===== src/rtl/pwm_pkg.sv =====
// Shared types and helpers for the PWM duty ramp sequencer.
// Holds the duty width, the duty typedef, the ramp FSM state enum and
// the saturating step function used to walk the duty toward its target.
package pwm_pkg;

  localparam int PWM_DUTY_W = 8;

  typedef logic [PWM_DUTY_W-1:0] pwm_duty_t;

  typedef enum logic {
    IDLE = 1'b0,
    RAMP = 1'b1
  } pwm_ramp_state_t;

  // Move cur one step toward tgt. The difference is taken at 9 bits so a
  // large gap never wraps, and a gap no larger than the step snaps straight
  // onto the target, which keeps the result inside 0..255.
  function automatic pwm_duty_t pwm_step_toward(input pwm_duty_t cur,
                                                input pwm_duty_t tgt,
                                                input pwm_duty_t step);
    logic [PWM_DUTY_W:0] diff;
    pwm_duty_t           result;
    if (tgt >= cur) begin
      diff = {1'b0, tgt} - {1'b0, cur};
      if (diff <= {1'b0, step}) begin
        result = tgt;
      end else begin
        result = cur + step;
      end
    end else begin
      diff = {1'b0, cur} - {1'b0, tgt};
      if (diff <= {1'b0, step}) begin
        result = tgt;
      end else begin
        result = cur - step;
      end
    end
    return result;
  endfunction

endpackage


===== src/rtl/pwm_tick_div.sv =====
// Period-tick divider: counts PWM period ticks and emits a one-cycle
// step_en on every div-th tick (div of 0 behaves as 1). step_en is
// combinational so the step lands on the same edge as the tick that
// completes it. clear holds the count at zero and suppresses step_en.
module pwm_tick_div
  import pwm_pkg::*;
(
  input  logic      clk,
  input  logic      reset,
  input  logic      tick,
  input  logic      clear,
  input  pwm_duty_t div,
  output logic      step_en
);

  pwm_duty_t cnt_q;
  pwm_duty_t cnt_d;
  pwm_duty_t last_cnt;

  assign last_cnt = (div == '0) ? '0 : div - pwm_duty_t'(1);

  // Next count and step strobe; clear wins over any tick.
  always_comb begin
    cnt_d   = cnt_q;
    step_en = 1'b0;
    if (clear) begin
      cnt_d = '0;
    end else if (tick) begin
      if (cnt_q == last_cnt) begin
        step_en = 1'b1;
        cnt_d   = '0;
      end else begin
        cnt_d = cnt_q + pwm_duty_t'(1);
      end
    end
  end

  // Tick counter register with synchronous active-low reset.
  always_ff @(posedge clk) begin
    if (!reset) begin
      cnt_q <= '0;
    end else begin
      cnt_q <= cnt_d;
    end
  end

endmodule


===== src/rtl/pwm_ramp_sequencer.sv =====
// Soft-start / soft-change controller for the PWM generator duty input.
// Accepts a target duty over valid/ready and walks duty_cycle toward it by
// STEP every DIV period ticks, so duty only changes on period boundaries.
// Optional feature: define PWM_RAMP_ABORT_EN to add an abort input that
// forces duty and target to 0 and returns to IDLE without a done pulse.
module pwm_ramp_sequencer
  import pwm_pkg::*;
#(
  parameter int unsigned STEP = 4,
  parameter int unsigned DIV  = 1
) (
  input  logic      clk,
  input  logic      reset,
`ifdef PWM_RAMP_ABORT_EN
  input  logic      abort,
`endif
  input  logic      period_tick,
  input  logic      tgt_valid,
  output logic      tgt_ready,
  input  pwm_duty_t tgt_duty,
  output pwm_duty_t duty_cycle,
  output logic      busy,
  output logic      done
);

  localparam pwm_duty_t STEP_L = pwm_duty_t'(STEP);
  localparam pwm_duty_t DIV_L  = pwm_duty_t'(DIV);

  pwm_ramp_state_t state_q, state_d;
  pwm_duty_t       duty_q, duty_d;
  pwm_duty_t       target_q, target_d;
  logic            busy_q, busy_d;
  logic            done_q, done_d;

  logic            div_clear;
  logic            step_en;
  pwm_duty_t       stepped_duty;

  // The divider only runs while ramping; holding it clear in IDLE also
  // makes a tick in the acceptance cycle go uncounted.
`ifdef PWM_RAMP_ABORT_EN
  assign div_clear = (state_q != RAMP) | abort;
`else
  assign div_clear = (state_q != RAMP);
`endif

  pwm_tick_div u_tick_div (
    .clk     (clk),
    .reset   (reset),
    .tick    (period_tick),
    .clear   (div_clear),
    .div     (DIV_L),
    .step_en (step_en)
  );

  assign stepped_duty = pwm_step_toward(duty_q, target_q, STEP_L);

  // Ready is decoded from state and forced low while reset is held.
  assign tgt_ready = reset & (state_q == IDLE);

  // Next-state, duty, target and status decode.
  always_comb begin
    state_d  = state_q;
    duty_d   = duty_q;
    target_d = target_q;
    done_d   = 1'b0;
    unique case (state_q)
      IDLE: begin
        if (tgt_valid) begin
          if (tgt_duty != duty_q) begin
            target_d = tgt_duty;
            state_d  = RAMP;
          end else begin
            done_d = 1'b1;
          end
        end
      end
      RAMP: begin
        if (step_en) begin
          duty_d = stepped_duty;
          if (stepped_duty == target_q) begin
            state_d = IDLE;
            done_d  = 1'b1;
          end
        end
      end
      default: begin
        state_d = IDLE;
      end
    endcase
`ifdef PWM_RAMP_ABORT_EN
    if (abort) begin
      state_d  = IDLE;
      duty_d   = '0;
      target_d = '0;
      done_d   = 1'b0;
    end
`endif
    busy_d = (state_d == RAMP);
  end

  // State and output registers with synchronous active-low reset.
  always_ff @(posedge clk) begin
    if (!reset) begin
      state_q  <= IDLE;
      duty_q   <= '0;
      target_q <= '0;
      busy_q   <= 1'b0;
      done_q   <= 1'b0;
    end else begin
      state_q  <= state_d;
      duty_q   <= duty_d;
      target_q <= target_d;
      busy_q   <= busy_d;
      done_q   <= done_d;
    end
  end

  assign duty_cycle = duty_q;
  assign busy       = busy_q;
  assign done       = done_q;

endmodule


===== config.mk =====
export PLATFORM = ihp-sg13g2
export DESIGN_NAME = pwm_ramp_sequencer
export DESIGN_NICKNAME = d
export VERILOG_FILES = /design/src/rtl/pwm_pkg.sv /design/src/rtl/pwm_tick_div.sv /design/src/rtl/pwm_ramp_sequencer.sv
export SDC_FILE = /design/constraint.sdc
export NUM_CORES = 1
export LEC_CHECK = 0
export BUFFER_PORTS_ARGS = -buffer_cell sg13g2_buf_2
export CORE_MARGIN = 20
export CORE_UTILIZATION = 61
export DETAILED_ROUTE_END_ITERATION = 12
export PLACE_DENSITY_LB_ADDON = 0.2
export SLEW_MARGIN = 40
export SYNTH_ARGS = -nofsm -noshare
export SYNTH_HDL_FRONTEND = slang
export SYNTH_SLANG_ARGS = --single-unit

===== constraint.sdc =====
create_clock -name clk -period 2.2 [get_ports clk]
set_input_delay 0.11 -clock clk [delete_from_list [all_inputs] [get_ports clk]]
set_output_delay 0.11 -clock clk [all_outputs]
set_load 0.01 [all_outputs]

==> impl_metrics.ini, run 1 <==
[logic_synthesis]
synth_area_per_cell_um2 = 12.9
yosys_warnings = 1
synth-seq-cells = 26
synthFlopType = dfrbpq_1
ys_seq_area_share_pct = 29.3
netlist.area_leader.share_pct = 29.3
syn_inst = 336
syn-cell-area_mm2 = 0.00435
synth_area_leaders = dfrbpq_1 29%, a21oi_1 5.6%, nand2b_1 5.6%
synth_area_leader_cell = dfrbpq_1
ys_types = 35

[routing]
vias = 2569
drt_iter0_drc = 159
dr_wl_metal4_um = 657
routed_wl_um = 9130
routedWlPerCell_um = 22.8
wl_metal3_um = 4110
drt_pass1_iterations = 4
postRouteAntennaNets = 0
drc = 0
vias_per_cell = 6.42
wl_metal2_um = 4370

[clock_network]
cts_buffers = 5
clock_latency_ns = 0.19
postCtsSetupRepairBufs = 0
numClockSinks = 26
h-tree-depth = 2
cts_tree = built
cts.repair.resized = 0
ctsHoldBuffers = 0
clock_tree.root_cell = buf_4
clk_path_buf_depth = 2
clkTransAtPathRegs_ns = 0.05

[die]
n_tap_cell = 0
io-pin-count = 23
placementRows = 21
initial_utilization_pct = 65.2
core_mm2 = 0.00667
die_height_um = 124
die_w_um = 124
dieArea_mm2 = 0.0155

[sta]
fmax_ghz = 0.486
fin_setup_tns_ns = 0
timing_hold_violations_final = 0
maxSlewViolCount = 0
drv_fanout = 0
relSlewSlack_pct = 85.6
setup_viol = 0
finalWorstSetupSlack_ns = 0.143
rsz0062_at_grt = false
finClkSkew_ns = 0.00331
timing.final.crit_period_ns = 2.06
worst_slew_pin_slew_ns = 0.360
whs_ns = 0.0942
period_share_pct = 93.5

[critical_path]
startpoint_type = register
required_ns = 2.28
critical_path.top_delay_family = simple AND/OR/NAND/NOR gates
cp_max_fo = 8
critPathMaxStageDelay_ns = 0.25
path_class = register to register
critPathCaptureType = register
arrival_ns = 2.14
worstPathCellList = nor2b_1 > a221oi_1 > buf_1 > or4_2 > and4_1 > nor4_2 > mux2_2 > or2_1 > nand4_1 > a21o_1
cp_slowest_cell = dfrbpq_1
path_buf_inv = 1

[pwr]
peakVddDrop_v = 0.00267
p_leak_nw = 135
powerDensity_mw_per_mm2 = 304

[global_route]
grt_max_degree = 9
grt_pass1_wl_um = 15000
antenna_found_initial = 0
grt.total_usage_pct = 8.33
grt_pass1_vias = 2566
overflow = 0

[cells_and_area]
postLayoutCellArea_mm2 = 0.00480
finish.net_count = 412
stdcell_count = 400
fillers = 342
diodes = 0
syn2layout_area_growth_pct = 10.4
drive_gt1_share_pct = 8.75

[placement]
placed_area_mm2 = 0.00471
pre_cts_ws_ns = 0.123
io_buffers = 22
placed_cells = 393
hpwl_um = 7420
globalplace.congestion = 0.516

[status]
status = completed

[flow_run]
cap_violations = 0

[worst_hold_path]
hp-class = input pin to register
-- cells by family (layout without fill, tap and decap cells) --
family / after synthesis / after routing / share of synthesized area [%]
other cells: 1 / 26 / 0.167
simple gates: 183 / 183 / 38.5
buf+inv: 31 / 70 / 6.56
xor+xnor: 22 / 22 / 7.35
flops: 26 / 26 / 29.3
compound gates: 67 / 67 / 15.6
mux: 6 / 6 / 2.55
-- Yosys cell counts, types with 3 or more instances --
cell type	count
nand2_1	31
nor2_1	28
a21oi_1	27
nand2b_1	27
dfrbpq_1	26
o21ai_1	25
nor3_1	20
nand3_1	17
inv_1	15
nor2b_1	13
xnor2_1	13
a221oi_1	10
xor2_1	9
and2_1	8
nand4_1	8
buf_1	7
nor4_1	7
or2_1	7
buf_4	5
mux2_1	5
and3_1	4
and4_1	3
buf_8	3
-- cell usage in the layout, fill, tap and decap left out, types with 3 or more instances in the layout --
cell type,Yosys,layout
and4_1,3,3
and3_1,4,4
and2_1,8,8
a221oi_1,10,10
buf_1,7,26
inv_1,15,17
xor2_1,9,9
a21oi_1,27,27
nand2_1,31,31
buf_4,5,5
o21ai_1,25,25
dfrbpq_1,26,26
nor2b_1,13,12
nand4_1,8,8
nand3_1,17,17
nor2_1,28,28
xnor2_1,13,13
nor3_1,20,20
buf_2,1,22
mux2_1,5,5
or2_1,7,7
nand2b_1,27,27
nor4_1,7,7
tiehi,1,26
-- cell type report --
type | count | area, µm² | share of cell area (%)
Timing Repair Buffer | 48 | 388 | 8.09
Multi-Input combinational cell | 278 | 2780 | 58.0
Clock inverter | 2 | 10.9 | 0.227
Inverter | 15 | 81.6 | 1.70
Clock buffer | 5 | 72.6 | 1.51
Tie cell | 26 | 189 | 3.93
Sequential cell | 26 | 1270 | 26.5
-- power by group --
part           switching (mW)  internal (mW)  total [mW]
combinational           0.339          0.236       0.576
sequential             0.0262          0.671       0.698
clock                  0.0997         0.0868       0.187
-- final timing paths --
kind / slack, ns / cells after the start / from / to
worst max-delay path: 0.14 / 10 / duty_cycle[0]$_SDFFE_PN0P_ / busy$_SDFF_PN0_
worst min-delay path: 0.09 / 3 / tgt_duty[5] / target_q[5]$_SDFFE_PN0P_
worst max register to register: 0.14 / 10 / duty_cycle[0]$_SDFFE_PN0P_ / busy$_SDFF_PN0_
worst min register to register: 0.34 / 2 / u_tick_div.cnt_q[3]$_SDFFE_PN0P_ / u_tick_div.cnt_q[3]$_SDFFE_PN0P_
-- sequential cells by signal, indices dropped and copies added (netlist names) --
register / count
u_tick_div.cnt_q: 8
busy: 1
duty_cycle: 8
target_q: 8
done: 1
-- metrics by stage --
stage / utilization (%) / total power [mW]
floorplan: - / 1.14
global placement: 70.7 / 1.25
detailed placement: 70.7 / 1.26
CTS: 71.9 / 1.45
global route: 72.0 / 1.54
finish: 72.0 / 1.46
-- worst reg2reg max path: cells and delay by family, from the launching register on --
family                 cells  stage delay [ns]
and+or+nand+nor            6             1.06
muxes                      1             0.24
buffers and inverters      1             0.13
DFF                        1             0.25
AOI/OAI and AO/OA          2             0.27
-- per-layer routing --
metal	GRT usage, %	part of all wire [%]
Metal2	20.9	48
Metal3	13.3	45
Metal4	0.151	7.2
Metal5	0	0
(Power assumes the default switching activity.)
==> run 2: changes to the inputs <==
- CORE_UTILIZATION: 61 -> 63
- SYNTH_HIERARCHICAL: default -> 1
==> run 2 against run 1 <==
The flow now finishes with violations (negative setup slack). Clock power grew 3%. Final cell count is 38% higher. Setup slack got worse by 0.40 ns. Sequential share of layout area is 6.1 points lower. Flip-flop and latch count unchanged. Register-to-register slack got worse by 0.40 ns. Non-clock buffer count grew 40. Synthesized cell count rose by 23%. Hold slack barely moved. Largest cell class unchanged.
==> impl_metrics.ini, run 2 <==
[status]
status = complete, but fails checks
failed_checks = negative setup slack

[sta]
timing_hold_violations_final = 0
worst_slew_pin_slew_ns = 0.301
drv_fanout = 0
maxSlewViolCount = 0
fmax_ghz = 0.406
period_share_pct = 112
timing.final.crit_period_ns = 2.46
finClkSkew_ns = 0.00706
rsz0062_at_grt = true
setup_viol = 4
finalWorstSetupSlack_ns = -0.261
relSlewSlack_pct = 88.0

[cells_and_area]
diodes = 0
fillers = 353
final_common_cell = buf_1
finish.net_count = 563
drive_gt1_share_pct = 12.5
syn2layout_area_growth_pct = 21.5
postLayoutCellArea_mm2 = 0.00626
mostFrequentLayoutCells = 55 x buf_1, 47 x nand2_1, 39 x tielo

[placement]
hpwl_um = 9550
io_buffers = 22
placed_area_mm2 = 0.00597
globalplace.congestion = 0.508
pre_cts_ws_ns = -0.168

[clock_network]
clk_path_buf_depth = 2
numClockSinks = 26
cts_buffers = 5
clkTransAtPathRegs_ns = 0.05
clock_latency_ns = 0.20
h-tree-depth = 2
cts_tree = built
clock_tree.root_cell = buf_4

[logic_synthesis]
synthXorXnorAreaFrac_pct = 8.74
ys_top_cells_by_count = 47 x nand2_1, 35 x a21oi_1, 35 x o21ai_1, 31 x nor2_1, 26 x dfrbpq_1
ys_seq_area_share_pct = 24.7
syn_inst = 412
synth-seq-cells = 26
yosys_warnings = 4
synth.most_common_cell = nand2_1
synth_area_leaders = dfrbpq_1 25%, nand2_1 6.6%, xnor2_1 6.5%
netlist.area_leader.share_pct = 24.7
ys_types = 41
synthSimpleGateAreaFrac_pct = 37.7
synth_area_per_cell_um2 = 12.5
synth_comb_area_leader = simple AND/OR/NAND/NOR gates
synth_area_leader_cell = dfrbpq_1
syn-cell-area_mm2 = 0.00515
synthFlopType = dfrbpq_1
synthMuxAreaShare_pct = 2.22
synth_compound_area_share_pct = 19.5

[global_route]
grt.total_usage_pct = 9.61
grt_pass1_wl_um = 19300
antenna_found_initial = 0
grt_pass1_vias = 3218
overflow = 0
grt_max_degree = 10

[pwr]
p_leak_nw = 131
p_int_mw = 0.835
pwr-share-clk_pct = 17.7
peakVddDrop_v = 0.00296
switching_share_pct = 22.8
powerDensity_mw_per_mm2 = 173
pwr-share-comb_pct = 21.4
net-switching-power_mw = 0.247
share_seq_of_total_power_pct = 60.9

[routing]
routedWlPerCell_um = 22.5
vias = 3429
postRouteAntennaNets = 0
drt_pass1_iterations = 4
drt_iter0_drc = 357
routed_wl_um = 12400
drc = 0
vias_per_cell = 6.22

[die]
die_height_um = 130
initial_utilization_pct = 65.7
core_mm2 = 0.00785
dieArea_mm2 = 0.0170
io-pin-count = 23
n_tap_cell = 0
die_w_um = 130
placementRows = 23

[critical_path]
reg2regPathDepth = 16
cp_max_fo = 5
path_class = register to register
arrival_ns = 2.54
required_ns = 2.27
r2r_slack_ns = -0.26
startpoint_type = register
critPathCaptureType = register

[worst_hold_path]
holdPathStages = 3
hp-class = input pin to register

[flow_run]
cap_violations = 0
[run 2: cell types whose count changed after synthesis, moves of 6 or more]
cell,previous run,this run
nand2_1,31,47
nand2b_1,27,15
o21ai_1,25,35
xnor2_1,13,23
a21oi_1,27,35
a22oi_1,2,9
nand3_1,17,11
[run 2: final timing paths]
path / start / to
max: target_q[1]$_SDFFE_PN0P_ / duty_cycle[0]$_SDFFE_PN0P_
min: tgt_duty[2] / target_q[2]$_SDFFE_PN0P_
max reg2reg: target_q[1]$_SDFFE_PN0P_ / duty_cycle[0]$_SDFFE_PN0P_
min reg2reg: target_q[2]$_SDFFE_PN0P_ / target_q[2]$_SDFFE_PN0P_
[run 2: timing repair]
item / in CTS / in global routing
resized for setup: 4 / 12
pin swaps: 12 / 13
setup buffers: 10 / 6
setup endpoints to repair: 4 / 9
hold buffers: 0 / 0
[run 2: area by class of cell]
| cell class | instances | area (µm²) | area share [%] |
|---|---|---|---|
| repair buffers | 88 | 719 | 11.5 |
| tie cells | 66 | 479 | 7.65 |
| clock buffers | 5 | 72.6 | 1.16 |
| clock inverters | 2 | 10.9 | 0.174 |
| multi-input cells | 345 | 3590 | 57.3 |
| inverters | 19 | 109 | 1.74 |
| flip-flops and latches | 26 | 1280 | 20.5 |
[run 2: logic make-up after synthesis]
logic type,after synthesis
AND/OR/NAND/NOR,210
XOR/XNOR,31
multiplexers,6
other,3
buffers and inverters,38
flip-flops,26
AO/OA/AOI/OAI,98
[run 2: layer usage]
layer,part of all wire [%],vias to the layer above,track usage [%],routed length [µm]
Metal5,0.42,-,0.0416,52
Metal4,9.1,6,0.165,1130
Metal3,42,241,14.7,5240
Metal2,48,1488,24.9,5950
Metal1,-,1694,-,-
[run 2: critical path: stages, from the launching register on]
cell      delay (ns)
dfrbpq_2        0.21
nor2b_1         0.14
a221oi_1        0.07
buf_2           0.12
buf_1           0.07
or2_2           0.13
a21o_1          0.11
a221oi_1        0.13
buf_2           0.13
a221oi_1        0.10
or3_2           0.24
a221oi_1        0.21
nand3b_1        0.18
nor4_2          0.16
buf_2           0.14
nand4_1         0.12
o21ai_1         0.06
[run 2: power groups by stage]
stage / clock network (mW) / logic (mW) / registers [mW]
3_3_place_gp: 0 / 0.188 / 0.667
4_1_cts: 0.193 / 0.206 / 0.658
2_1_floorplan: 0 / 0.149 / 0.665
3_5_place_dp: 0 / 0.193 / 0.668
5_1_grt: 0.208 / 0.251 / 0.659
6_report: 0.192 / 0.231 / 0.659
[run 2: per-stage QoR]
stage	total power, mW	utilization [%]	setup TNS (ns)	hold slack (ns)	cells
global route	1.12	79.8	-1.58	0.0852	551
global placement	0.855	76.1	-0.273	0.296	529
detailed placement	0.861	76.1	-0.504	0.298	529
CTS	1.06	78.5	-0.203	0.0907	546
floorplan	0.815	-	0	0.213	475
finish	1.08	79.8	-0.960	0.0937	551
==> run 3: changes to the inputs <==
- CORE_UTILIZATION: 63 -> 64
- CTS_BUF_LIST: default -> sg13g2_buf_8
==> run 3 against run 2 <==
The run still ends with negative setup slack unresolved. Sequential power is 0.8% higher. Critical path type unchanged. Utilization rose by 1.4 points. Cell area is 0.67% higher. Register-to-register slack better by 0.13 ns. Combinational power barely moved. Hold slack better by 0.055 ns.
==> impl_metrics.ini, run 3 (synthesized netlist as in run 2, its figures left out) <==
[placement]
globalplace.congestion = 0.500
io_buffers = 22
placed_area_mm2 = 0.00594
pre_cts_ws_ns = -0.176
placed_cells = 527
hpwl_um = 9360

[critical_path]
arrival_ns = 2.36
cp_max_fo = 6
path_class = register to register
startpoint_type = register
critPathCaptureType = register
required_ns = 2.23

[sta]
finClkSkew_ns = 0.00305
timing_hold_violations_final = 0
timing.final.crit_period_ns = 2.33
rsz0062_at_grt = true
drv_fanout = 0
worst_slew_pin_slew_ns = 0.274
finalWorstSetupSlack_ns = -0.131
maxSlewViolCount = 0
fmax_ghz = 0.429
relSlewSlack_pct = 89.1
setup_viol = 4
period_share_pct = 106

[cells_and_area]
syn2layout_area_growth_pct = 22.3
drive_gt1_share_pct = 12.7
postLayoutCellArea_mm2 = 0.00630
stdcell_count = 553
final_common_cell = buf_1
finish.net_count = 564
mostFrequentLayoutCells = 56 x buf_1, 47 x nand2_1, 39 x tielo
diodes = 0

[die]
die_w_um = 130
dieArea_mm2 = 0.0168
n_tap_cell = 0
placementRows = 23
initial_utilization_pct = 66.4
die_height_um = 130
io-pin-count = 23
core_mm2 = 0.00776

[routing]
vias_per_cell = 6.26
drc = 0
vias = 3460
drt_pass1_iterations = 5
routed_wl_um = 12200
drt_iter0_drc = 424
postRouteAntennaNets = 0
routedWlPerCell_um = 22.0

[clock_network]
cts_tree = built
clock_tree.root_cell = buf_8
clk_path_buf_depth = 2
h-tree-depth = 2
clkTransAtPathRegs_ns = 0.03
cts_buffers = 5
clock_latency_ns = 0.15
numClockSinks = 26

[pwr]
p_leak_nw = 126
peakVddDrop_v = 0.00459
powerDensity_mw_per_mm2 = 188
total_power_mw = 1.18

[global_route]
grt_max_degree = 10
grt_pass1_vias = 3221
antenna_found_initial = 0
grt_pass1_wl_um = 19100
grt.total_usage_pct = 9.49
overflow = 0

[worst_hold_path]
hp-class = input pin to register

[status]
failed_checks = negative setup slack
status = complete, but fails checks

[flow_run]
cap_violations = 0
==> run 3: changes by cell type in the layout (fill, tap and decap cells not counted), sizes merged <==
cell,before,now
buf,93,94
inv,21,22
==> run 3: timing repair <==
item                                    CTS  global route
endpoints found under the setup margin    4            10
resized for setup                         5            17
pin swaps                                11            14
hold buffers                              0             0
setup buffers                             9            10
hold endpoints to repair                  0             0
==> run 3: worst max-delay path, stage by stage (launching register included) <==
cell	delay (ns)
dfrbpq_2	0.21
buf_1	0.09
nand2b_1	0.09
a221oi_1	0.17
buf_2	0.15
buf_1	0.10
nor3_1	0.05
or4_1	0.18
a22oi_1	0.09
nor4_2	0.07
buf_2	0.11
or3_1	0.18
a221oi_1	0.22
nor4_2	0.08
nor4_2	0.14
buf_2	0.13
and2_1	0.11
o21ai_1	0.06
==> run 3: worst paths after layout <==
check	startpoint	slack, ns	depth (start not counted)	to
setup / recovery	target_q[1]$_SDFFE_PN0P_	-0.13	17	duty_cycle[0]$_SDFFE_PN0P_
hold / removal	tgt_duty[1]	0.15	3	target_q[1]$_SDFFE_PN0P_
setup reg to reg	target_q[1]$_SDFFE_PN0P_	-0.13	17	duty_cycle[0]$_SDFFE_PN0P_
hold reg to reg	target_q[2]$_SDFFE_PN0P_	0.35	2	target_q[2]$_SDFFE_PN0P_
==> run 3: routing by layer <==
metal | share of wire (%) | track usage [%] | vias to the layer above | wire length, µm
Metal1 | - | - | 1696 | -
Metal2 | 49 | 24.7 | 1555 | 5900
Metal3 | 43 | 14.1 | 209 | 5240
Metal4 | 8.4 | 0.720 | 0 | 1020
Metal5 | 0 | 0 | - | 0
==> run 3: report_power, final <==
part           switching [mW]  total (mW)  internal, mW
registers             0.00965       0.664         0.654
logic                   0.130       0.228        0.0975
clock network           0.119       0.292         0.172
==> run 3: cell type report <==
class,count,area [µm²]
multi-input combinational,345,3570
fill,324,1460
sequential,26,1280
timing repair buffer,89,720
tie,66,479
clock buffer,5,118
inverter,19,109
clock inverter,3,16.3
==> run 3: per-stage QoR <==
stage	hold WS [ns]	util [%]	TNS [ns]
after floorplan	0.213	-	0
after global placement	0.293	76.5	-0.238
after detailed placement	0.296	76.5	-0.622
after CTS	0.145	79.6	-0.149
after global routing	0.148	81.2	-1.30
final	0.149	81.2	-0.481
